**config.mk**
```make
export PLATFORM = ihp-sg13g2
export DESIGN_NAME = multicycle_ctrl_flat
export DESIGN_NICKNAME = d
export VERILOG_FILES = /design/src/rtl/ctrl_pkg.sv /design/src/rtl/multicycle_ctrl_if.sv /design/src/rtl/ctrl_decode.sv /design/src/rtl/multicycle_ctrl.sv /design/src/flat_wrapper.sv
export SDC_FILE = /design/constraint.sdc
export NUM_CORES = 1
export LEC_CHECK = 0
export BUFFER_PORTS_ARGS = -buffer_cell sg13g2_buf_2
export CAP_MARGIN = 15
export CELL_PAD_IN_SITES_DETAIL_PLACEMENT = 1
export CELL_PAD_IN_SITES_GLOBAL_PLACEMENT = 1
export CORE_MARGIN = 22
export CORE_UTILIZATION = 40
export DETAILED_ROUTE_END_ITERATION = 10
export HOLD_SLACK_MARGIN = 0.12
export PLACE_DENSITY = 0.79
export RECOVER_POWER = 100
export SLEW_MARGIN = 20
export SYNTH_ARGS = -nofsm -noshare
export SYNTH_HDL_FRONTEND = slang
export SYNTH_SLANG_ARGS = --single-unit
```
**constraint.sdc**
```tcl
create_clock -name clk -period 1.45 [get_ports clk]
set_clock_uncertainty 0.1 [all_clocks]
set_input_delay 0.0725 -clock clk [delete_from_list [all_inputs] [get_ports clk]]
set_output_delay 0.0725 -clock clk [all_outputs]
set_load 0.05 [all_outputs]
```
**src/rtl/ctrl_pkg.sv**
```systemverilog
// Shared types and encodings for the multicycle RV32I control unit.
// Imported by ctrl_decode and multicycle_ctrl.
package ctrl_pkg;

    typedef enum logic [2:0] {
        ST_FETCH     = 3'd0,
        ST_DECODE    = 3'd1,
        ST_EXECUTE   = 3'd2,
        ST_MEM       = 3'd3,
        ST_WRITEBACK = 3'd4,
        ST_TRAP      = 3'd5
    } state_e;

    localparam logic [6:0] OPC_LUI    = 7'b0110111;
    localparam logic [6:0] OPC_AUIPC  = 7'b0010111;
    localparam logic [6:0] OPC_JAL    = 7'b1101111;
    localparam logic [6:0] OPC_JALR   = 7'b1100111;
    localparam logic [6:0] OPC_BRANCH = 7'b1100011;
    localparam logic [6:0] OPC_LOAD   = 7'b0000011;
    localparam logic [6:0] OPC_STORE  = 7'b0100011;
    localparam logic [6:0] OPC_OP_IMM = 7'b0010011;
    localparam logic [6:0] OPC_OP     = 7'b0110011;

    localparam logic [3:0] ALU_ADD = 4'b0000;
    localparam logic [3:0] ALU_LUI = 4'b1001;

    localparam logic [2:0] BR_NONE   = 3'b010;
    localparam logic [2:0] BR_ALWAYS = 3'b011;

    localparam logic [1:0] M2R_ALU  = 2'b00;
    localparam logic [1:0] M2R_MEM  = 2'b01;
    localparam logic [1:0] M2R_LINK = 2'b10;

    localparam logic [1:0] TC_NONE    = 2'b00;
    localparam logic [1:0] TC_ILLEGAL = 2'b01;
    localparam logic [1:0] TC_IMEM    = 2'b10;
    localparam logic [1:0] TC_DMEM    = 2'b11;

    // Decoded instruction: datapath controls plus the class bits the FSM needs later.
    typedef struct packed {
        logic [3:0] alu_op;
        logic [2:0] branch_cond;
        logic [2:0] data_size;
        logic [1:0] mem_to_reg;
        logic       alu_a_src;
        logic       alu_b_src;
        logic       is_load;
        logic       is_store;
        logic       is_branch;
        logic       illegal;
    } dec_t;

    localparam dec_t DEC_RESET = '{
        alu_op:      ALU_ADD,
        branch_cond: BR_NONE,
        data_size:   3'b000,
        mem_to_reg:  M2R_ALU,
        alu_a_src:   1'b0,
        alu_b_src:   1'b0,
        is_load:     1'b0,
        is_store:    1'b0,
        is_branch:   1'b0,
        illegal:     1'b0
    };

endpackage

```
**src/rtl/multicycle_ctrl_if.sv**
```systemverilog
// Instruction-field, memory-handshake and control-strobe bundle of multicycle_ctrl.
// master = the controller, slave = datapath/memory side.
interface multicycle_ctrl_if;

    logic [6:0] opcode;
    logic [2:0] funct3;
    logic [6:0] funct7;
    logic       imem_req;
    logic       imem_ack;
    logic       dmem_req;
    logic       dmem_ack;
    logic       trap_ack;
    logic [3:0] alu_op;
    logic [2:0] branch_cond;
    logic [2:0] data_size;
    logic [1:0] mem_to_reg;
    logic       alu_a_src;
    logic       alu_b_src;
    logic       ir_write_en;
    logic       pc_write_en;
    logic       reg_write_en;
    logic       data_read_en;
    logic       data_write_en;
    logic       busy;
    logic       trap;
    logic [1:0] trap_cause;

    modport master (
        input  opcode, funct3, funct7, imem_ack, dmem_ack, trap_ack,
        output imem_req, dmem_req, alu_op, branch_cond, data_size, mem_to_reg,
               alu_a_src, alu_b_src, ir_write_en, pc_write_en, reg_write_en,
               data_read_en, data_write_en, busy, trap, trap_cause
    );

    modport slave (
        output opcode, funct3, funct7, imem_ack, dmem_ack, trap_ack,
        input  imem_req, dmem_req, alu_op, branch_cond, data_size, mem_to_reg,
               alu_a_src, alu_b_src, ir_write_en, pc_write_en, reg_write_en,
               data_read_en, data_write_en, busy, trap, trap_cause
    );

endinterface

```
**src/rtl/ctrl_decode.sv**
```systemverilog
// Combinational RV32I opcode decode; any opcode outside the 9 base
// opcodes is flagged illegal.
module ctrl_decode
    import ctrl_pkg::*;
(
    input  logic [6:0] i_opcode,
    input  logic [2:0] i_funct3,
    input  logic       i_funct7_b5,
    output dec_t       o_dec
);

    always_comb begin
        // NOTE: every output gets a default before the case so no path leaves it unassigned (no latch).
        o_dec           = DEC_RESET;
        o_dec.alu_b_src = 1'b1;
        unique case (i_opcode)
            OPC_OP_IMM: o_dec.alu_op = {i_funct7_b5, i_funct3};
            OPC_OP: begin
                o_dec.alu_op    = {i_funct7_b5, i_funct3};
                o_dec.alu_b_src = 1'b0;
            end
            OPC_LUI:   o_dec.alu_op    = ALU_LUI;
            OPC_AUIPC: o_dec.alu_a_src = 1'b1;
            OPC_JAL: begin
                o_dec.branch_cond = BR_ALWAYS;
                o_dec.mem_to_reg  = M2R_LINK;
                o_dec.alu_a_src   = 1'b1;
            end
            OPC_JALR: begin
                o_dec.branch_cond = BR_ALWAYS;
                o_dec.mem_to_reg  = M2R_LINK;
            end
            OPC_BRANCH: begin
                o_dec.branch_cond = i_funct3;
                o_dec.alu_a_src   = 1'b1;
                o_dec.is_branch   = 1'b1;
            end
            OPC_LOAD: begin
                o_dec.data_size  = i_funct3;
                o_dec.mem_to_reg = M2R_MEM;
                o_dec.is_load    = 1'b1;
            end
            OPC_STORE: begin
                o_dec.data_size = i_funct3;
                o_dec.is_store  = 1'b1;
            end
            default: o_dec.illegal = 1'b1;
        endcase
    end

endmodule

```
**src/rtl/multicycle_ctrl.sv**
```systemverilog
// Multicycle RV32I control FSM with registered decode and memory-ack timeout.
// Define ILLEGAL_TRAP_EN to route faults into a TRAP state instead of skipping the instruction.
module multicycle_ctrl
    import ctrl_pkg::*;
#(
    parameter int MEM_TIMEOUT = 16,
    parameter int TMR_W       = $clog2(MEM_TIMEOUT + 1)
) (
    input  logic               clk,
    input  logic               rst,
    multicycle_ctrl_if.master  bus
);

    state_e           r_state;
    state_e           w_state_nxt;
    dec_t             r_dec;
    dec_t             w_dec;
    logic [TMR_W-1:0] r_tmr;
    logic             w_tmr_last;
    logic             w_tmr_count;
    logic             w_fault;
    logic [1:0]       w_fault_cause;
    logic             w_imem_req;
    logic             w_dmem_req;
    logic             w_ir_write_en;
    logic             w_pc_write_en;
    logic             w_reg_write_en;
    logic             w_data_read_en;
    logic             w_data_write_en;
    logic             w_unused;

    ctrl_decode u_decode (
        .i_opcode    (bus.opcode),
        .i_funct3    (bus.funct3),
        .i_funct7_b5 (bus.funct7[5]),
        .o_dec       (w_dec)
    );

    // The MEM_TIMEOUT-th ack-less cycle faults unless the ack arrives in that same cycle.
    assign w_tmr_last  = (r_tmr == TMR_W'(MEM_TIMEOUT - 1));
    assign w_tmr_count = ((r_state == ST_FETCH) && !bus.imem_ack) ||
                         ((r_state == ST_MEM)   && !bus.dmem_ack);

    always_comb begin
        w_state_nxt     = r_state;
        w_imem_req      = 1'b0;
        w_dmem_req      = 1'b0;
        w_ir_write_en   = 1'b0;
        w_pc_write_en   = 1'b0;
        w_reg_write_en  = 1'b0;
        w_data_read_en  = 1'b0;
        w_data_write_en = 1'b0;
        w_fault         = 1'b0;
        w_fault_cause   = TC_NONE;
        if (!rst) begin
            unique case (r_state)
                ST_FETCH: begin
                    w_imem_req = 1'b1;
                    if (bus.imem_ack) begin
                        w_ir_write_en = 1'b1;
                        w_state_nxt   = ST_DECODE;
                    end else if (w_tmr_last) begin
                        w_fault       = 1'b1;
                        w_fault_cause = TC_IMEM;
                    end
                end
                ST_DECODE: begin
                    if (w_dec.illegal) begin
                        w_fault       = 1'b1;
                        w_fault_cause = TC_ILLEGAL;
                    end else begin
                        w_state_nxt = ST_EXECUTE;
                    end
                end
                ST_EXECUTE: begin
                    if (r_dec.is_load || r_dec.is_store) begin
                        w_state_nxt = ST_MEM;
                    end else if (r_dec.is_branch) begin
                        w_pc_write_en = 1'b1;
                        w_state_nxt   = ST_FETCH;
                    end else begin
                        w_state_nxt = ST_WRITEBACK;
                    end
                end
                ST_MEM: begin
                    w_dmem_req      = 1'b1;
                    w_data_read_en  = r_dec.is_load;
                    w_data_write_en = r_dec.is_store;
                    if (bus.dmem_ack) begin
                        if (r_dec.is_load) begin
                            w_state_nxt = ST_WRITEBACK;
                        end else begin
                            w_pc_write_en = 1'b1;
                            w_state_nxt   = ST_FETCH;
                        end
                    end else if (w_tmr_last) begin
                        w_fault       = 1'b1;
                        w_fault_cause = TC_DMEM;
                    end
                end
                ST_WRITEBACK: begin
                    w_reg_write_en = 1'b1;
                    w_pc_write_en  = 1'b1;
                    w_state_nxt    = ST_FETCH;
                end
`ifdef ILLEGAL_TRAP_EN
                ST_TRAP: if (bus.trap_ack) w_state_nxt = ST_FETCH;
`else
                ST_TRAP: w_state_nxt = ST_FETCH;
`endif
                default: w_state_nxt = ST_FETCH;
            endcase
            if (w_fault) begin
`ifdef ILLEGAL_TRAP_EN
                w_state_nxt = ST_TRAP;
`else
                w_pc_write_en = 1'b1;
                w_state_nxt   = ST_FETCH;
`endif
            end
        end
    end

    always_ff @(posedge clk) begin
        // NOTE: state registers use non-blocking assignment so every flop samples pre-edge values.
        if (rst) begin
            r_state <= ST_FETCH;
            r_dec   <= DEC_RESET;
            r_tmr   <= '0;
        end else begin
            r_state <= w_state_nxt;
            if (r_state == ST_DECODE) r_dec <= w_dec;
            // Any state change (including a fault re-entering FETCH) starts a fresh wait window.
            if ((w_state_nxt != r_state) || w_fault) r_tmr <= '0;
            else if (w_tmr_count)                    r_tmr <= r_tmr + TMR_W'(1);
        end
    end

`ifdef ILLEGAL_TRAP_EN
    logic [1:0] r_trap_cause;

    always_ff @(posedge clk) begin
        if (rst)                                         r_trap_cause <= TC_NONE;
        else if (w_fault)                                r_trap_cause <= w_fault_cause;
        else if ((r_state == ST_TRAP) && bus.trap_ack)   r_trap_cause <= TC_NONE;
    end

    assign bus.trap       = !rst && (r_state == ST_TRAP);
    assign bus.trap_cause = rst ? TC_NONE : r_trap_cause;
    assign w_unused       = ^{bus.funct7[6], bus.funct7[4:0], r_dec.illegal};
`else
    assign bus.trap       = 1'b0;
    assign bus.trap_cause = TC_NONE;
    assign w_unused       = ^{bus.funct7[6], bus.funct7[4:0], r_dec.illegal,
                              bus.trap_ack, w_fault_cause};
`endif

    assign bus.imem_req      = w_imem_req;
    assign bus.dmem_req      = w_dmem_req;
    assign bus.ir_write_en   = w_ir_write_en;
    assign bus.pc_write_en   = w_pc_write_en;
    assign bus.reg_write_en  = w_reg_write_en;
    assign bus.data_read_en  = w_data_read_en;
    assign bus.data_write_en = w_data_write_en;
    assign bus.busy          = !rst && (r_state != ST_FETCH);
    assign bus.alu_op        = r_dec.alu_op;
    assign bus.branch_cond   = r_dec.branch_cond;
    assign bus.data_size     = r_dec.data_size;
    assign bus.mem_to_reg    = r_dec.mem_to_reg;
    assign bus.alu_a_src     = r_dec.alu_a_src;
    assign bus.alu_b_src     = r_dec.alu_b_src;

endmodule
```
**src/flat_wrapper.sv**
```systemverilog
// flat-port wrapper written by rule: the top's interface ports become plain ports
module multicycle_ctrl_flat import ctrl_pkg::*;
#(
    parameter int MEM_TIMEOUT = 16,
    parameter int TMR_W       = $clog2(MEM_TIMEOUT + 1)
)
  (clk, rst, bus_opcode, bus_funct3, bus_funct7, bus_imem_ack, bus_dmem_ack, bus_trap_ack, bus_imem_req, bus_dmem_req, bus_alu_op, bus_branch_cond, bus_data_size, bus_mem_to_reg, bus_alu_a_src, bus_alu_b_src, bus_ir_write_en, bus_pc_write_en, bus_reg_write_en, bus_data_read_en, bus_data_write_en, bus_busy, bus_trap, bus_trap_cause);
  multicycle_ctrl_if bus_i ();
  input  logic clk;
  input  logic rst;
  input wire logic [$bits(bus_i.opcode)-1:0] bus_opcode;
  input wire logic [$bits(bus_i.funct3)-1:0] bus_funct3;
  input wire logic [$bits(bus_i.funct7)-1:0] bus_funct7;
  input wire logic [$bits(bus_i.imem_ack)-1:0] bus_imem_ack;
  input wire logic [$bits(bus_i.dmem_ack)-1:0] bus_dmem_ack;
  input wire logic [$bits(bus_i.trap_ack)-1:0] bus_trap_ack;
  output wire logic [$bits(bus_i.imem_req)-1:0] bus_imem_req;
  output wire logic [$bits(bus_i.dmem_req)-1:0] bus_dmem_req;
  output wire logic [$bits(bus_i.alu_op)-1:0] bus_alu_op;
  output wire logic [$bits(bus_i.branch_cond)-1:0] bus_branch_cond;
  output wire logic [$bits(bus_i.data_size)-1:0] bus_data_size;
  output wire logic [$bits(bus_i.mem_to_reg)-1:0] bus_mem_to_reg;
  output wire logic [$bits(bus_i.alu_a_src)-1:0] bus_alu_a_src;
  output wire logic [$bits(bus_i.alu_b_src)-1:0] bus_alu_b_src;
  output wire logic [$bits(bus_i.ir_write_en)-1:0] bus_ir_write_en;
  output wire logic [$bits(bus_i.pc_write_en)-1:0] bus_pc_write_en;
  output wire logic [$bits(bus_i.reg_write_en)-1:0] bus_reg_write_en;
  output wire logic [$bits(bus_i.data_read_en)-1:0] bus_data_read_en;
  output wire logic [$bits(bus_i.data_write_en)-1:0] bus_data_write_en;
  output wire logic [$bits(bus_i.busy)-1:0] bus_busy;
  output wire logic [$bits(bus_i.trap)-1:0] bus_trap;
  output wire logic [$bits(bus_i.trap_cause)-1:0] bus_trap_cause;
  assign bus_i.opcode = bus_opcode;
  assign bus_i.funct3 = bus_funct3;
  assign bus_i.funct7 = bus_funct7;
  assign bus_i.imem_ack = bus_imem_ack;
  assign bus_i.dmem_ack = bus_dmem_ack;
  assign bus_i.trap_ack = bus_trap_ack;
  assign bus_imem_req = bus_i.imem_req;
  assign bus_dmem_req = bus_i.dmem_req;
  assign bus_alu_op = bus_i.alu_op;
  assign bus_branch_cond = bus_i.branch_cond;
  assign bus_data_size = bus_i.data_size;
  assign bus_mem_to_reg = bus_i.mem_to_reg;
  assign bus_alu_a_src = bus_i.alu_a_src;
  assign bus_alu_b_src = bus_i.alu_b_src;
  assign bus_ir_write_en = bus_i.ir_write_en;
  assign bus_pc_write_en = bus_i.pc_write_en;
  assign bus_reg_write_en = bus_i.reg_write_en;
  assign bus_data_read_en = bus_i.data_read_en;
  assign bus_data_write_en = bus_i.data_write_en;
  assign bus_busy = bus_i.busy;
  assign bus_trap = bus_i.trap;
  assign bus_trap_cause = bus_i.trap_cause;
  multicycle_ctrl #(.MEM_TIMEOUT(MEM_TIMEOUT), .TMR_W(TMR_W)) u_core (.clk(clk), .rst(rst), .bus(bus_i));
endmodule
```
**ihp-sg13g2_excerpts/config.mk**
```make
# From ihp-sg13g2/config.mk (excerpt)
# A value set with ?= is a default, which the design's own settings replace.
export DONT_USE_CELLS += \
sg13g2_lgcp_1 \
sg13g2_sighold \
sg13g2_slgcp_1 \
sg13g2_dfrbp_2
export IO_PLACER_V ?= Metal2
export IO_PLACER_H ?= Metal3
export CORE_MARGIN ?= 17.5
export PLACE_DENSITY ?= 0.65
export MIN_ROUTING_LAYER    ?= Metal2
export MAX_ROUTING_LAYER    ?= Metal5
```
**ihp-sg13g2_excerpts/tech.lef**
```lef
# From ihp-sg13g2/lef/sg13g2_tech.lef (excerpt)
LAYER Metal2
  TYPE ROUTING ;
  DIRECTION VERTICAL ;
  PITCH 0.48 ;
  WIDTH 0.20 ;
END Metal2
LAYER Metal3
  TYPE ROUTING ;
  DIRECTION HORIZONTAL ;
  PITCH 0.42 ;
  WIDTH 0.20 ;
END Metal3
LAYER Metal4
  TYPE ROUTING ;
  DIRECTION VERTICAL ;
  PITCH 0.48 ;
  WIDTH 0.20 ;
END Metal4
LAYER Metal5
  TYPE ROUTING ;
  DIRECTION HORIZONTAL ;
  PITCH 0.42 ;
  WIDTH 0.20 ;
END Metal5
# From ihp-sg13g2/lef/sg13g2_stdcell.lef (excerpt)
SITE CoreSite
  CLASS CORE ;
  SIZE 0.48 BY 3.78 ;
END CoreSite
```
**ihp-sg13g2_excerpts/setRC.tcl**
```tcl
# From ihp-sg13g2/setRC.tcl (excerpt)
# Resistance in kohm and capacitance in pF, per um of wire. Final timing uses extracted values instead.
set_layer_rc -layer Metal2 -resistance 2.53519E-03 -capacitance 1.69121E-04
set_layer_rc -layer Metal3 -resistance 1.54329E-03 -capacitance 1.82832E-04
set_layer_rc -layer Metal4 -resistance 6.31424E-04 -capacitance 1.66454E-04
set_layer_rc -layer Metal5 -resistance 6.84051E-04 -capacitance 8.57431E-05
set_wire_rc -signal -resistance 2.07259E-03 -capacitance 1.73072E-04
set_wire_rc -clock -resistance 2.48603E-03 -capacitance 1.44812E-04
```
**ihp-sg13g2_excerpts/cells.lib**
```liberty
/* Excerpt of the cell library that the flow read, with its values unchanged. Cells: for some kinds
   of gate, the type with the most total area after synthesis (run 1). It also covers part of the
   worst setup path after layout (run 1). Some of that path's arcs have their delay table, with only
   the index points near the path's slews and loads. Other cells, attributes and tables are omitted.
   */
/* ihp-sg13g2/lib/sg13g2_stdcell_typ_1p20V_25C.lib */
library (sg13g2_stdcell_typ_1p20V_25C) {
  delay_model : table_lookup;
  capacitive_load_unit (1,pf);
  leakage_power_unit : "1pW";
  time_unit : "1ns";
  voltage_unit : "1V";
  nom_temperature : 25;
  nom_voltage : 1.2;
  operating_conditions (sg13g2_stdcell_typ_1p20V_25C) {
    process : 1;
    temperature : 25;
    voltage : 1.2;
  }
  lu_table_template (TIMING_DELAY_7x7ds1) {
    variable_1 : input_net_transition;
    variable_2 : total_output_net_capacitance;
  }
  cell (sg13g2_a21oi_1) {
    area : 9.072;
    cell_leakage_power : 114.477;
    pin (Y) {
      direction : "output";
      function : "!((A1*A2)+B1)";
      max_capacitance : 0.3;
      timing () {
        related_pin : "A2";
        timing_sense : negative_unate;
        timing_type : combinational;
        cell_rise (TIMING_DELAY_7x7ds1) {
          index_1 ("0.0186, 0.0966, 0.174");
          index_2 ("0.001, 0.0234");
          values ( \
            "0.0549455, 0.186451", \
            "0.0831245, 0.219637", \
            "0.100136, 0.247476" \
          );
        }
      }
    }
    pin (A1) {
      direction : "input";
      capacitance : 0.00301392;
    }
    pin (A2) {
      direction : "input";
      capacitance : 0.00304949;
    }
    pin (B1) {
      direction : "input";
      capacitance : 0.00287829;
    }
  }
  cell (sg13g2_buf_1) {
    area : 7.2576;
    cell_leakage_power : 110.317;
    pin (X) {
      direction : "output";
      function : "A";
      max_capacitance : 0.3;
    }
    pin (A) {
      direction : "input";
      capacitance : 0.00226339;
    }
  }
  cell (sg13g2_dfrbpq_1) {
    area : 48.9888;
    cell_leakage_power : 510.516;
    pin (Q) {
      direction : "output";
      function : "IQ";
      max_capacitance : 0.3;
    }
    pin (CLK) {
      direction : "input";
      capacitance : 0.00276968;
    }
    pin (D) {
      direction : "input";
      capacitance : 0.00141962;
    }
    pin (RESET_B) {
      direction : "input";
      capacitance : 0.00508666;
    }
    ff (IQ,IQN) {
      clear : "RESET_B'";
      clocked_on : "CLK";
      next_state : "D";
    }
  }
  cell (sg13g2_dlygate4sd3_1) {
    area : 16.3296;
    pin (X) {
      direction : "output";
      function : "A";
      max_capacitance : 0.3;
      timing () {
        related_pin : "A";
        timing_sense : positive_unate;
        timing_type : combinational;
        cell_fall (TIMING_DELAY_7x7ds1) {
          index_1 ("0.0186, 0.0966");
          index_2 ("0.001, 0.0234, 0.039");
          values ( \
            "0.35893, 0.437052, 0.476526", \
            "0.402075, 0.480173, 0.51913" \
          );
        }
      }
    }
    pin (A) {
      direction : "input";
      capacitance : 0.00150175;
    }
  }
  cell (sg13g2_nand2_1) {
    area : 7.2576;
    cell_leakage_power : 81.2456;
    pin (Y) {
      direction : "output";
      function : "!(A*B)";
      max_capacitance : 0.3;
    }
    pin (A) {
      direction : "input";
      capacitance : 0.00288593;
    }
    pin (B) {
      direction : "input";
      capacitance : 0.00297812;
    }
  }
  cell (sg13g2_nand3_1) {
    area : 9.072;
    pin (Y) {
      direction : "output";
      function : "!(A*B*C)";
      max_capacitance : 0.3;
      timing () {
        related_pin : "C";
        timing_sense : negative_unate;
        timing_type : combinational;
        cell_fall (TIMING_DELAY_7x7ds1) {
          index_1 ("0.0966, 0.174, 0.3294");
          index_2 ("0.001, 0.0234");
          values ( \
            "0.0828929, 0.223763", \
            "0.099889, 0.250183", \
            "0.123249, 0.295429" \
          );
        }
      }
    }
    pin (A) {
      direction : "input";
      capacitance : 0.00287977;
    }
    pin (B) {
      direction : "input";
      capacitance : 0.00300949;
    }
    pin (C) {
      direction : "input";
      capacitance : 0.00297917;
    }
  }
  cell (sg13g2_nor2_1) {
    area : 7.2576;
    cell_leakage_power : 82.9235;
    pin (Y) {
      direction : "output";
      function : "!(A+B)";
      max_capacitance : 0.3;
    }
    pin (A) {
      direction : "input";
      capacitance : 0.00304068;
    }
    pin (B) {
      direction : "input";
      capacitance : 0.00291906;
    }
  }
  cell (sg13g2_nor4_2) {
    area : 21.7728;
    pin (Y) {
      direction : "output";
      function : "!(A+B+C+D)";
      max_capacitance : 0.6;
      timing () {
        related_pin : "A";
        timing_sense : negative_unate;
        timing_type : combinational;
        cell_rise (TIMING_DELAY_7x7ds1) {
          index_1 ("0.0186, 0.0966");
          index_2 ("0.001, 0.0468");
          values ( \
            "0.111204, 0.386114", \
            "0.13666, 0.41212" \
          );
        }
      }
    }
    pin (A) {
      direction : "input";
      capacitance : 0.00575888;
    }
    pin (B) {
      direction : "input";
      capacitance : 0.00571716;
    }
    pin (C) {
      direction : "input";
      capacitance : 0.00567206;
    }
    pin (D) {
      direction : "input";
      capacitance : 0.00553397;
    }
  }
}
```
# Word-level counts from Yosys, hierarchy flattened

Index checks and enable logic that the tools add are counted.

Mux-type cells: 45
Equal/unequal tests: 15
Reductions and logical operators: 17
Add/subtract/negate cells: 1

Operator list:

| operator                                                               | number |
|---|---|
| 1-bit 2-to-1 mux                                                       | 30 |
| 3-bit 2-to-1 mux                                                       | 9 |
| 7-bit by 6-bit equality test with 1-bit output (second input constant) | 3 |
| 7-bit equality test (second input constant)                            | 3 |
| 7-bit by 5-bit equality test with 1-bit output (second input constant) | 2 |
| 3-bit case mux with 4 select lines                                     | 1 |
| 9-bit OR reduction                                                     | 1 |
| 4-bit case mux with 2 select lines                                     | 1 |
| 2-bit OR reduction                                                     | 4 |
| 7-bit by 2-bit equality test with 1-bit output (second input constant) | 1 |
| 3-bit by 2-bit equality test with 1-bit output (second input constant) | 2 |
| 1-bit case mux with 3 select lines                                     | 2 |
| 3-bit case mux with 2 select lines                                     | 1 |
| 5-bit by 1-bit adder with 5-bit output (second input constant)         | 1 |
| 5-bit by 4-bit equality test with 1-bit output (second input constant) | 1 |
| 2-bit case mux with 2 select lines                                     | 1 |
| 3-bit by 1-bit equality test with 1-bit output (second input constant) | 1 |
| 3-bit equality test (second input constant)                            | 1 |
| 1-bit logical AND                                                      | 3 |
| 1-bit logical NOT                                                      | 3 |
| 3-bit logical NOT                                                      | 1 |
| 1-bit logical OR                                                       | 3 |
| 3-bit != test                                                          | 1 |
| 3-bit nonzero test                                                     | 1 |
| 3-bit OR reduction                                                     | 1 |

Output and inout port bits: 25
Flip-flop bits (word level): 25
Logic and storage cells: 89

# Depth between registers and ports, before layout

Gate-level depths: netlist (run 1).

Depth after elaboration: 10
Depth in mapped cells: 7

# Cells and area by module

From an unflattened synthesis (run 1), not the netlist that was laid out.

Cells, all modules: 201
Area total of the unflattened synthesis: 2,908.4 um2

By module, submodules not included:

| module          | instances | seq. area each (um2) | area each (um2) | cells an instance |
|---|---|---|---|---|
| multicycle_ctrl | 1         | 1,224.7              | 2,536.5         | 163 |
| ctrl_decode     | 1         | 0.0                  | 372.0           | 38 |

# Worst setup path after synthesis (run 1)

Ideal clock, no wire load.

Kind: register to output
Start: register u_core.r_state[2]
End: output port bus_data_read_en
Path buffers: 0
Stages on the path, launching flop included: 5
Arrival time: 1.073 ns
Slack: 0.204 ns
Cells stage by stage: dfrbpq_1 nor2_1 nand2_1 nor2_1 and2_1

Cells in the longest elaborated chain, start to end: 3

RTL lines:

| element                                        | line                   | text |
|---|---|---|
| start, declared                                | multicycle_ctrl.sv:14  | `state_e r_state;` |
| start signal, assigned                         | multicycle_ctrl.sv:131 | `r_state <= w_state_nxt;` |
| 3-bit by 2-bit equality test with 1-bit output | multicycle_ctrl.sv:56  | `unique case (r_state)` |
| 1-bit 2-to-1 mux                               | multicycle_ctrl.sv:56  |  |
| 1-bit 2-to-1 mux                               | multicycle_ctrl.sv:55  | `if (!rst) begin` |
| end, declared                                  | flat_wrapper.sv:28     | `output wire logic [$bits(bus_i.data_read_en)-1:0] bus_data_read_en;` |

Every way passes these cells.

# Final worst setup path (run 1)

Start: input port bus_opcode[3]
End: register u_core.r_dec (netlist bit u_core.bus.alu_op[2])

Cells in the longest elaborated chain, start to end: 3

RTL lines:

| element                                                                                                                 | line                   | text |
|---|---|---|
| start, declared                                                                                                         | flat_wrapper.sv:11     | `input wire logic [$bits(bus_i.opcode)-1:0] bus_opcode;` |
| 7-bit by 6-bit equality test with 1-bit output / 7-bit by 5-bit equality test with 1-bit output (equally long branches) | ctrl_decode.sv:16      | `unique case (i_opcode)` |
| 2-bit OR reduction (no source line)                                                                                     | -                      |  |
| 4-bit case mux with 2 select lines (*)                                                                                  | ctrl_decode.sv:16      |  |
| end signal, assigned                                                                                                    | multicycle_ctrl.sv:132 | `if (r_state == ST_DECODE) r_dec <= w_dec;` |
| end, declared                                                                                                           | multicycle_ctrl.sv:16  | `dec_t r_dec;` |

Mark *: on every way between the ends. The rest lies on a longest branch, timed or not.
A chain may end at the register's enable or synchronous reset.

# The excerpt's cells in the synthesized netlist (run 1)

Cells by type:

| library cell                  | number | area of all instances (um2) |
|---|---|---|
| dfrbpq_1                      | 24     | 1,175.7 |
| a21oi_1                       | 19     | 172.4 |
| nand2_1                       | 19     | 137.9 |
| buf_1                         | 17     | 123.4 |
| nor2_1                        | 17     | 123.4 |
| nand3_1                       | 7      | 63.5 |
| nor4_2                        | 2      | 43.5 |
| types not in the excerpt (25) | 63     | 678.4 |
| all cells                     | 168    | 2,518.2 |

# Worst setup path after layout (run 1), arc by arc

Loads are pin plus wire capacitance. Wire resistance can move a delay away from a plain table lookup.

Kind: input to register
Input arrival: 0.0725 ns

Arc by arc:

| library cell  | timing arc | edges      | wire delay to the input (ns) | slew at the input (ns) | load capacitance (pF) | cell delay (ns) |
|---|---|---|---|---|---|---|
| dlygate4sd3_1 | A->X       | fall->fall | 0.0000                       | 0.0001                 | 0.0042                | 0.3598 |
| buf_2         | A->X       | fall->fall | 0.0000                       | 0.0402                 | 0.0305                | 0.1106 |
| nor4_2        | A->Y       | fall->rise | 0.0005                       | 0.0588                 | 0.0186                | 0.2299 |
| nand3_1       | C->Y       | rise->fall | 0.0004                       | 0.2109                 | 0.0032                | 0.1210 |
| dlygate4sd3_1 | A->X       | fall->fall | 0.0000                       | 0.0785                 | 0.0048                | 0.4051 |
| a21oi_1       | A2->Y      | fall->rise | 0.0000                       | 0.0417                 | 0.0018                | 0.0682 |

Arrival time: 1.3682 ns
Required time: 1.4192 ns
Slack: 0.0510 ns

==> out/results.tsv, run 1 <==
stage	metric	value	unit
die	# rows	20	
sta	hold slack final	0.113	ns
sta	FMAX	715	MHz
global_routing	antenna violations before repair	0	
sta	Final Hold Viols	0	
setup_path	crit path capture type	register	
synth	post-synthesis sequential area ratio	0.467	
pwr	pwr/cell area	437	nW/um^2
run_status	status	complete, no violations	
setup_path	reg2reg path depth	5	
die	Die Wd	123	microns
clock_tree	clock root cell	buf_4	
clock_tree	Clock Sinks	24	
setup_path	worst path arrival time	1.37	ns
layout	ratio of cells with drive above 1 in the final layout	0.123	
synth	share of the synthesized area in the top cell type	0.467	
sta	max-slew violations	0	
drt	wire length per cell	23.6	microns
drt	drc violations	0	
pwr	leakage power	0.159	uW
sta	endpoints failing setup	0	
sta	worst-margin pin slew	0.275	ns
layout	Antenna Cells	0	
die	area of the die	15200	sq um
clock_tree	CTS Buf Count	5	
pwr	Worst VDD drop	4890	uV
synth	#FFs+latches synth	24	
clock_tree	clock transition at the registers of the reported paths	0.04	ns
global_routing	total grt overflow	0	
die	Initial Util	0.421	
min_path	hold path cells	5	
synth	synth unique cells	32	
placement	DP HPWL	4.51	mm
synth	Mean Syn Cell Area	15.0	sq um
drt	Iter 0 DRT Violations	70	
layout	Largest register FFs	5	
setup_path	reg2reg start	u_core.r_state[0]$_SDFF_PP0_	
synth	Primary FF master, synth	dfrbpq_1	
setup_path	crit path kind	primary input to register	
global_routing	first-pass GRT wire length	9.09	mm
die	Die H	123	microns
clock_tree	TritonCTS clock tree	done	
synth	total number of yosys warnings	1	
setup_path	CP Data Required Time	1.42	ns
clock_tree	H-tree lvl count	2	
sta	crit path time final	1.40	ns
global_routing	Total Routing Usage GR	0.0532	
clock_tree	clock insertion delay at the later pin of the skew report	0.19	ns
setup_path	Worst Setup SP	bus_opcode[3]	
global_routing	vias in the first global route	1439	
layout	Final nets	267	
drt	Vias	1328	
setup_path	crit path launch type	primary input	
synth	Yosys top cell by area	dfrbpq_1	
setup_path	Critical Path Fanout Max	5	
layout	most common cell after layout, fill and taps aside	buf_1	
drt	antenna-violating nets left	0	
die	# IOs	47	
layout	area grow syn2layout	28.4	%
min_path	min-delay src	bus_opcode[1]	
layout	most frequent cells in the layout	buf_1, tiehi, dfrbpq_1	
sta	pins over their fanout limit	0	
drt	vias per cell	5.47	
synth	Post-Synthesis Cells	168	
drt	iteration count of the initial detailed-routing pass	4	
sta	worst rel slew slack	0.890	
die	n_taps	0	
synth	cell area after synthesis	2520	sq um
clock_tree	clock tree buffer depth	2	
placement	port bufs	36	
synth	top cells by area, synth	dfrbpq_1, a21oi_1, nand2_1	
flow_run	max-cap violations	0	
die	core area	5990	sq um
sta	Final period util	0.965	
placement	Routability Congestion	0.550	
global_routing	pin count of the biggest net entering global routing	9	
drt	WL final	5.73	mm
sta	final setup TNS	0	ns
min_path	class of the worst hold path	primary input to register	
layout	Largest Register	u_core.r_tmr	
layer usage:
layer   wire (microns)  up-vias  global-route usage
Metal4             100        0                   0
Metal1               -      703                   -
Metal2            3010      613               0.131
Metal5               0        -                   0
Metal3            2620       12              0.0873
path summary, 6_finish.rpt:
check / to / slack [ns]
max reg2reg: u_core.bus.alu_op[2]$_SDFFE_PP0P_ / 0.10
min reg2reg: u_core.r_tmr[0]$_SDFFE_PP0P_ / 0.18
max: u_core.bus.alu_op[2]$_SDFFE_PP0P_ / 0.05
min: u_core.r_dec[1]$_SDFFE_PP0P_ / 0.11
power by group:
part	total (uW)	internal (uW)	switching (uW)
sequential	935	921	13.7
clock	263	127	136
combinational	214	75.9	138
metrics by stage:
step / worst slack [ns] / instance area (sq um) / utilization / instances / power (uW)
final: 0.0510 / 3230 / 0.540 / 243 / 1410
after floorplan: 0.204 / 2700 / - / 193 / 1090
after detailed placement: 0.218 / 2900 / 0.484 / 218 / 1140
after global routing: -0.00247 / 3230 / 0.540 / 243 / 1470
after global placement: 0.263 / 2900 / 0.484 / 218 / 1140
after CTS: 0.00497 / 3220 / 0.538 / 238 / 1430
cells in the mapped netlist (all sizes together) (4+ instances only):
library cell / count
and2: 6
a21oi: 20
nor3: 8
nand2: 20
o21ai: 8
buf: 21
nand3: 7
dfrbpq: 24
nand3b: 4
inv: 7
nor2: 18
nor4: 4
a22oi: 6
kinds of logic (layout without fill, tap and decap cells):
family / after synthesis / after routing / synth area share
flops: 24 / 24 / 0.467
buf+inv: 28 / 78 / 0.0966
compound gates: 37 / 37 / 0.145
xor+xnor: 3 / 3 / 0.0173
simple gates: 74 / 74 / 0.269
other cells: 2 / 27 / 0.00576
area by class of cell:
type                    count  area [sq um]
fillers                   450          2750
flip-flops and latches     24          1180
multi-input cells         114          1090
repair buffers             66           659
tie cells                  27           196
clock buffers               5          72.6
inverters                   7          38.1
critical path: stages:
cell and delay (ns):
dlygate4sd3_1 0.36, buf_2 0.11, nor4_2 0.23, nand3_1 0.12
dlygate4sd3_1 0.41, a21oi_1 0.07
repair_timing:
| item | CTS | global route |
|---|---|---|
| hold buffers | 15 | 0 |
| endpoints found under the hold margin | 18 | 0 |
| setup buffers | 0 | 5 |
| pin swaps | 0 | 2 |
| endpoints found under the setup margin | 1 | 2 |
| gates resized for setup | 1 | 4 |
(Power assumes the default switching activity.)
==> inputs of run 2 (changes only) <==
CORE_UTILIZATION = 41   (was 40)
CTS_BUF_LIST = sg13g2_buf_2   (was not set)
PLACE_DENSITY = 0.81   (was 0.79)
==> out/results.tsv, run 2 (synthesis gave the netlist of run 1 again) <==
stage	metric	value	unit	change
layout	Final nets	270		was 267
drt	vias per cell	5.54		was 5.47
setup_path	cell with the largest stage delay on the worst path	dlygate4sd3_1		unchanged
pwr	pwr/cell area	418	nW/um^2	was 437 nW/um^2
clock_tree	CTS Buf Count	5		unchanged
clock_tree	TritonCTS clock tree	done		unchanged
clock_tree	clock transition at the registers of the reported paths	0.07	ns	was 0.04 ns
setup_path	CP Cell Sequence	buf_2 > dlygate4sd3_1 > nor4_2 > buf_2 > nand3_1 > dlygate4sd3_1 > a21oi_1		was dlygate4sd3_1 > buf_2 > nor4_2 > nand3_1 > dlygate4sd3_1 > a21oi_1
global_routing	first-pass GRT wire length	8.99	mm	was 9.09 mm
pwr	leakage power	0.154	uW	was 0.159 uW
layout	ratio of cells with drive above 1 in the final layout	0.138		was 0.123
drt	iteration count of the initial detailed-routing pass	4		unchanged
die	core area	5910	sq um	was 5990 sq um
layout	Largest register FFs	5		unchanged
clock_tree	clock insertion delay at the later pin of the skew report	0.21	ns	was 0.19 ns
layout	FILL cells	431		was 450
global_routing	vias in the first global route	1406		was 1439
pwr	fraction of power spent switching nets	0.221		was 0.204
setup_path	CP Data Required Time	1.44	ns	was 1.42 ns
global_routing	pin count of the biggest net entering global routing	9		unchanged
min_path	min-delay src	bus_opcode[5]		was bus_opcode[1]
pwr	Power Internal	1060	uW	was 1120 uW
pwr	Worst VDD drop	3520	uV	was 4890 uV
drt	antenna-violating nets left	0		unchanged
setup_path	Critical Path Fanout Max	3		was 5
min_path	worst hold endpoint	u_core.bus.alu_b_src$_SDFFE_PP0P_		was u_core.r_dec[1]$_SDFFE_PP0P_
layout	register area	1180	sq um	unchanged
layout	Design Area, Final	3260	sq um	was 3230 sq um
sta	max-slew violations	0		unchanged
die	area of the die	15000	sq um	was 15200 sq um
flow_run	max-cap violations	0		unchanged
global_routing	antenna violations before repair	0		unchanged
die	Initial Util	0.426		was 0.421
global_routing	Total Routing Usage GR	0.0563		was 0.0532
sta	worst rel slew slack	0.886		was 0.890
sta	pins over their fanout limit	0		unchanged
clock_tree	clock root cell	buf_2		was buf_4
drt	Metal3 routed WL	2.55	mm	was 2.62 mm
setup_path	Worst Setup SP	bus_opcode[2]		was bus_opcode[3]
setup_path	reg2reg start	u_core.r_state[0]$_SDFF_PP0_		unchanged
placement	DP HPWL	4.53	mm	was 4.51 mm
setup_path	crit path capture type	register		unchanged
sta	worst-margin pin slew	0.286	ns	was 0.275 ns
global_routing	total grt overflow	0		unchanged
placement	Routability Congestion	0.525		was 0.550
sta	FMAX	693	MHz	was 715 MHz
pwr	Comb pwr share	0.162		was 0.151
drt	WL final	6.09	mm	was 5.73 mm
sta	Final Hold Viols	0		unchanged
setup_path	Worst R2R End	u_core.bus.branch_cond[2]$_SDFFE_PP0P_		was u_core.bus.alu_op[2]$_SDFFE_PP0P_
run_status	status	complete, no violations		unchanged
clock_tree	clock tree buffer depth	2		unchanged
clock_tree	H-tree lvl count	2		unchanged
die	Die Wd	122	microns	was 123 microns
placement	post-place setup slack	0.232	ns	was 0.218 ns
sta	setup ws final	0.00728	ns	was 0.0510 ns
pwr	Seq pwr share	0.680		was 0.662
drt	wire length per cell	24.7	microns	was 23.6 microns
drt	Metal2 wire length	3.44	mm	was 3.01 mm
clock_tree	Clock Sinks	24		unchanged
pwr	clock network power share	0.159		was 0.186
die	# rows	20		unchanged
sta	crit path time final	1.44	ns	was 1.40 ns
setup_path	register-to-register setup slack	0.11	ns	was 0.10 ns
setup_path	worst stage delay on the critical path	0.41	ns	about the same
setup_path	reg2reg path depth	5		unchanged
layout	Antenna Cells	0		unchanged
sta	endpoints failing setup	0		unchanged
setup_path	worst path arrival time	1.43	ns	was 1.37 ns
setup_path	crit path kind	primary input to register		unchanged
layout	area occupied by multi-input gates	1090	sq um	about the same
die	# IOs	47		unchanged
drt	Iter 0 DRT Violations	74		was 70
placement	port bufs	36		unchanged
layout	Largest Register	u_core.r_tmr		unchanged
drt	drc violations	0		unchanged
setup_path	crit path launch type	primary input		unchanged
pwr	P_sw	301	uW	was 288 uW
layout	most common cell after layout, fill and taps aside	buf_1		unchanged
drt	Vias	1364		was 1328
die	n_taps	0		unchanged
placement	Post-Place Cell Area	2890	sq um	was 2900 sq um
sta	Final period util	0.995		was 0.965
min_path	class of the worst hold path	primary input to register		unchanged
layout	area grow syn2layout	29.5	%	was 28.4%
drt	Metal4 WL	93	microns	was 100 microns
die	Die H	122	microns	was 123 microns
layout	most frequent cells in the layout	buf_1, buf_2, tiehi		was buf_1, tiehi, dfrbpq_1
min_path	hold path cells	4		was 5
-- run 2: cell count changes in the layout (fill, tap and decap cells not counted) --
cell	before	now
nand2_2	1	0
buf_1	35	31
inv_1	7	6
nand2_1	19	20
inv_2	0	1
buf_4	5	0
buf_2	15	24
dlygate4sd3_1	15	18
-- run 2: how the worst max path moves through the flow --
stage	slack, ns	endpoint	cells past startpoint
2_1_floorplan	0.20	bus_data_read_en	4
3_3_place_gp	0.27	bus_pc_write_en	6
3_5_place_dp	0.23	bus_pc_write_en	6
4_1_cts	0.003	bus_pc_write_en	6
5_1_grt	-0.02	u_core.bus.branch_cond[2]$_SDFFE_PP0P_	7
6_report	0.007	u_core.bus.branch_cond[2]$_SDFFE_PP0P_	7
-- run 2: layout make-up --
cell class                      instances  area share
Clock buffer                            5      0.0139
Tie cell                               27      0.0601
Timing Repair Buffer                   69       0.219
Sequential cell                        24       0.361
Multi-Input combinational cell        114       0.333
Inverter                                7      0.0122
-- run 2: per-layer routing --
| layer | track usage | share of wire |
|---|---|---|
| Metal2 | 0.147 | 0.57 |
| Metal3 | 0.0863 | 0.42 |
| Metal4 | 0 | 0.015 |
| Metal5 | 0 | 0 |
-- run 2: power groups by stage --
stage	combinational, uW	clock (uW)	sequential [uW]
finish	220	216	927
global route	236	246	927
CTS	215	218	928
detailed placement	194	0	946
global placement	189	0	945
floorplan	142	0	948
-- run 2: repair_timing --
action	in CTS	in global routing
pin swaps	0	3
hold buffers	17	2
setup buffers	0	6
endpoints found under the hold margin	18	2
resized for setup	1	4
endpoints found under the setup margin	1	4
-- run 2: critical path, delay by kind of cell --
family / cells / cell delay (ns)
buffers and inverters: 4 / 1.01
and+or+nand+nor: 2 / 0.27
AOI/OAI and AO/OA: 1 / 0.07
-- run 2: metrics by stage --
step | utilization | hold slack [ns] | cells | power, uW | TNS (ns)
after floorplan | - | 0.0252 | 193 | 1090 | 0
after global placement | 0.488 | 0.148 | 217 | 1130 | 0
after detailed placement | 0.488 | 0.158 | 217 | 1140 | 0
after CTS | 0.543 | 0.121 | 239 | 1360 | 0
after global routing | 0.551 | 0.141 | 246 | 1410 | -0.0383
final | 0.551 | 0.126 | 246 | 1360 | 0
==> inputs of run 3 (changes only) <==
CELL_PAD_IN_SITES_DETAIL_PLACEMENT = not set   (was 1)
CELL_PAD_IN_SITES_GLOBAL_PLACEMENT = not set   (was 1)
CORE_UTILIZATION = 53   (was 41)
PLACE_DENSITY = 0.8   (was 0.81)
==> out/results.tsv, run 3 (synthesis gave the netlist of run 1 again) <==
stage	metric	value	unit	change
setup_path	Worst path most repeated cell	dlygate4sd3_1		
min_path	class of the worst hold path	primary input to register		unchanged
setup_path	CP Cell Sequence	buf_2 > dlygate4sd3_1 > nand3b_1 > nor4_2 > nor2_1 > dlygate4sd3_1 > a21oi_1		was buf_2 > dlygate4sd3_1 > nor4_2 > buf_2 > nand3_1 > dlygate4sd3_1 > a21oi_1
die	n_taps	0		unchanged
placement	DP HPWL	4.12	mm	was 4.53 mm
global_routing	vias in the first global route	1303		was 1406
die	core area	4670	sq um	was 5910 sq um
setup_path	register-to-register setup slack	0.08	ns	was 0.11 ns
sta	Final period util	0.969		was 0.995
setup_path	reg2reg start	u_core.r_state[0]$_SDFF_PP0_		unchanged
setup_path	reg2reg path depth	6		was 5
drt	WL final	5.43	mm	was 6.09 mm
setup_path	Worst R2R End	u_core.bus.alu_a_src$_SDFFE_PP0P_		was u_core.bus.branch_cond[2]$_SDFFE_PP0P_
setup_path	crit path launch type	primary input		unchanged
setup_path	CP endpoint	u_core.bus.alu_a_src$_SDFFE_PP0P_		was u_core.bus.branch_cond[2]$_SDFFE_PP0P_
layout	ratio of cells with drive above 1 in the final layout	0.168		was 0.138
drt	iteration count of the initial detailed-routing pass	4		unchanged
setup_path	worst path arrival time	1.38	ns	was 1.43 ns
clock_tree	clock transition at the registers of the reported paths	0.07	ns	about the same
setup_path	crit path capture type	register		unchanged
pwr	leakage power	0.103	uW	was 0.154 uW
global_routing	antenna violations before repair	0		unchanged
placement	Post-Place Cell Area	2890	sq um	about the same
setup_path	Worst Setup SP	bus_opcode[6]		was bus_opcode[2]
die	Die Wd	113	microns	was 122 microns
drt	Vias	1325		was 1364
drt	Metal3 routed WL	2.19	mm	was 2.55 mm
clock_tree	CTS Buf Count	5		unchanged
global_routing	grt Metal3 use	0.0856		was 0.0863
global_routing	first-pass GRT wire length	8.27	mm	was 8.99 mm
layout	Design Area, Final	3270	sq um	was 3260 sq um
global_routing	Metal4 usage	0		unchanged
pwr	total power	1360	uW	about the same
sta	worst-margin pin slew	0.240	ns	was 0.286 ns
global_routing	layer with the highest usage	Metal2		unchanged
sta	endpoints failing setup	0		unchanged
placement	port bufs	36		unchanged
layout	Final nets	268		was 270
layout	area grow syn2layout	29.7	%	was 29.5%
clock_tree	clock tree buffer depth	2		unchanged
placement	Routability Congestion	0.540		was 0.525
drt	Metal2 wire length	3.04	mm	was 3.44 mm
layout	most frequent cells in the layout	buf_2, buf_1, tiehi		was buf_1, buf_2, tiehi
drt	Metal4 WL	192	microns	was 93 microns
die	# rows	18		was 20
die	area of the die	12800	sq um	was 15000 sq um
clock_tree	H-tree lvl count	2		unchanged
drt	Iter 0 DRT Violations	100		was 74
sta	pins over their fanout limit	0		unchanged
flow_run	max-cap violations	0		unchanged
drt	antenna-violating nets left	0		unchanged
global_routing	pin count of the biggest net entering global routing	9		unchanged
die	Die H	113	microns	was 122 microns
sta	max-slew violations	0		unchanged
drt	drc violations	0		unchanged
sta	Final Hold Viols	0		unchanged
die	# IOs	47		unchanged
layout	Largest register FFs	5		unchanged
setup_path	Critical Path Fanout Max	3		unchanged
clock_tree	clock insertion delay at the later pin of the skew report	0.20	ns	was 0.21 ns
global_routing	total grt overflow	0		unchanged
drt	vias per cell	5.43		was 5.54
run_status	status	complete, no violations		unchanged
sta	FMAX	712	MHz	was 693 MHz
layout	Antenna Cells	0		unchanged
clock_tree	TritonCTS clock tree	done		unchanged
global_routing	Total Routing Usage GR	0.0599		was 0.0563
setup_path	crit path kind	primary input to register		unchanged
setup_path	CP Data Required Time	1.43	ns	was 1.44 ns
pwr	pwr/cell area	416	nW/um^2	was 418 nW/um^2
die	Initial Util	0.539		was 0.426
global_routing	Metal2 Usage GRT	0.164		was 0.147
layout	Largest Register	u_core.r_tmr		unchanged
setup_path	cell with the largest stage delay on the worst path	dlygate4sd3_1		unchanged
drt	wire length per cell	22.2	microns	was 24.7 microns
sta	crit path time final	1.41	ns	was 1.44 ns
clock_tree	Clock Sinks	24		unchanged
clock_tree	clock root cell	buf_2		unchanged
sta	worst rel slew slack	0.904		was 0.886
setup_path	worst stage delay on the critical path	0.38	ns	was 0.41 ns
pwr	Worst VDD drop	5890	uV	was 3520 uV
run 3: worst min-delay path by stage:
stage / from / cells past startpoint / slack, ns / to
CTS: bus_opcode[0] / 5 / 0.08 / u_core.bus.branch_cond[2]$_SDFFE_PP0P_
finish: bus_opcode[4] / 5 / 0.13 / u_core.bus.data_size[2]$_SDFFE_PP0P_
global route: bus_opcode[4] / 5 / 0.12 / u_core.bus.data_size[2]$_SDFFE_PP0P_
detailed placement: rst / 2 / 0.14 / u_core.bus.alu_op[2]$_SDFFE_PP0P_
floorplan: rst / 1 / 0.03 / u_core.bus.alu_op[1]$_SDFFE_PP0P_
global placement: rst / 2 / 0.14 / u_core.bus.alu_op[2]$_SDFFE_PP0P_
run 3: where the power goes:
| group | internal [uW] | switching [uW] |
|---|---|---|
| Clock | 69.1 | 133 |
| Combinational | 86.5 | 139 |
| Sequential | 916 | 14.4 |
| Total | 1070 | 286 |
run 3: layout make-up:
cell class / count / area, sq um
Multi-Input combinational cell: 114 / 1090
Fill cell: 240 / 1400
Timing Repair Buffer: 67 / 709
Inverter: 7 / 39.9
Sequential cell: 24 / 1180
Tie cell: 27 / 196
Clock buffer: 5 / 45.4
run 3: timing repair:
item,in CTS,in global routing
hold endpoints to repair,18,0
hold buffers,18,0
resized for setup,1,9
pin swaps,0,5
setup buffers,0,4
setup endpoints to repair,1,7
run 3: through the flow:
step                      hold WS (ns)  cells  utilization  setup TNS (ns)  setup slack (ns)
after floorplan                 0.0252    193            -               0             0.204
after global placement           0.142    217        0.619               0             0.266
after detailed placement         0.143    217        0.619               0             0.230
after CTS                       0.0807    240        0.692               0            0.0115
after global routing             0.123    244        0.699        -0.00646          -0.00646
final                            0.132    244        0.699               0            0.0446
run 3: critical path, delay by kind of cell:
family          cells  cell delay (ns)
buf+inv             3             0.82
simple gates        3             0.41
compound gates      1             0.08
run 3: per-layer routing:
layer   up-vias  part of all wire
Metal1      704                 -
Metal2      581              0.56
Metal3       40              0.40
Metal4        0             0.035
Metal5        -                 0
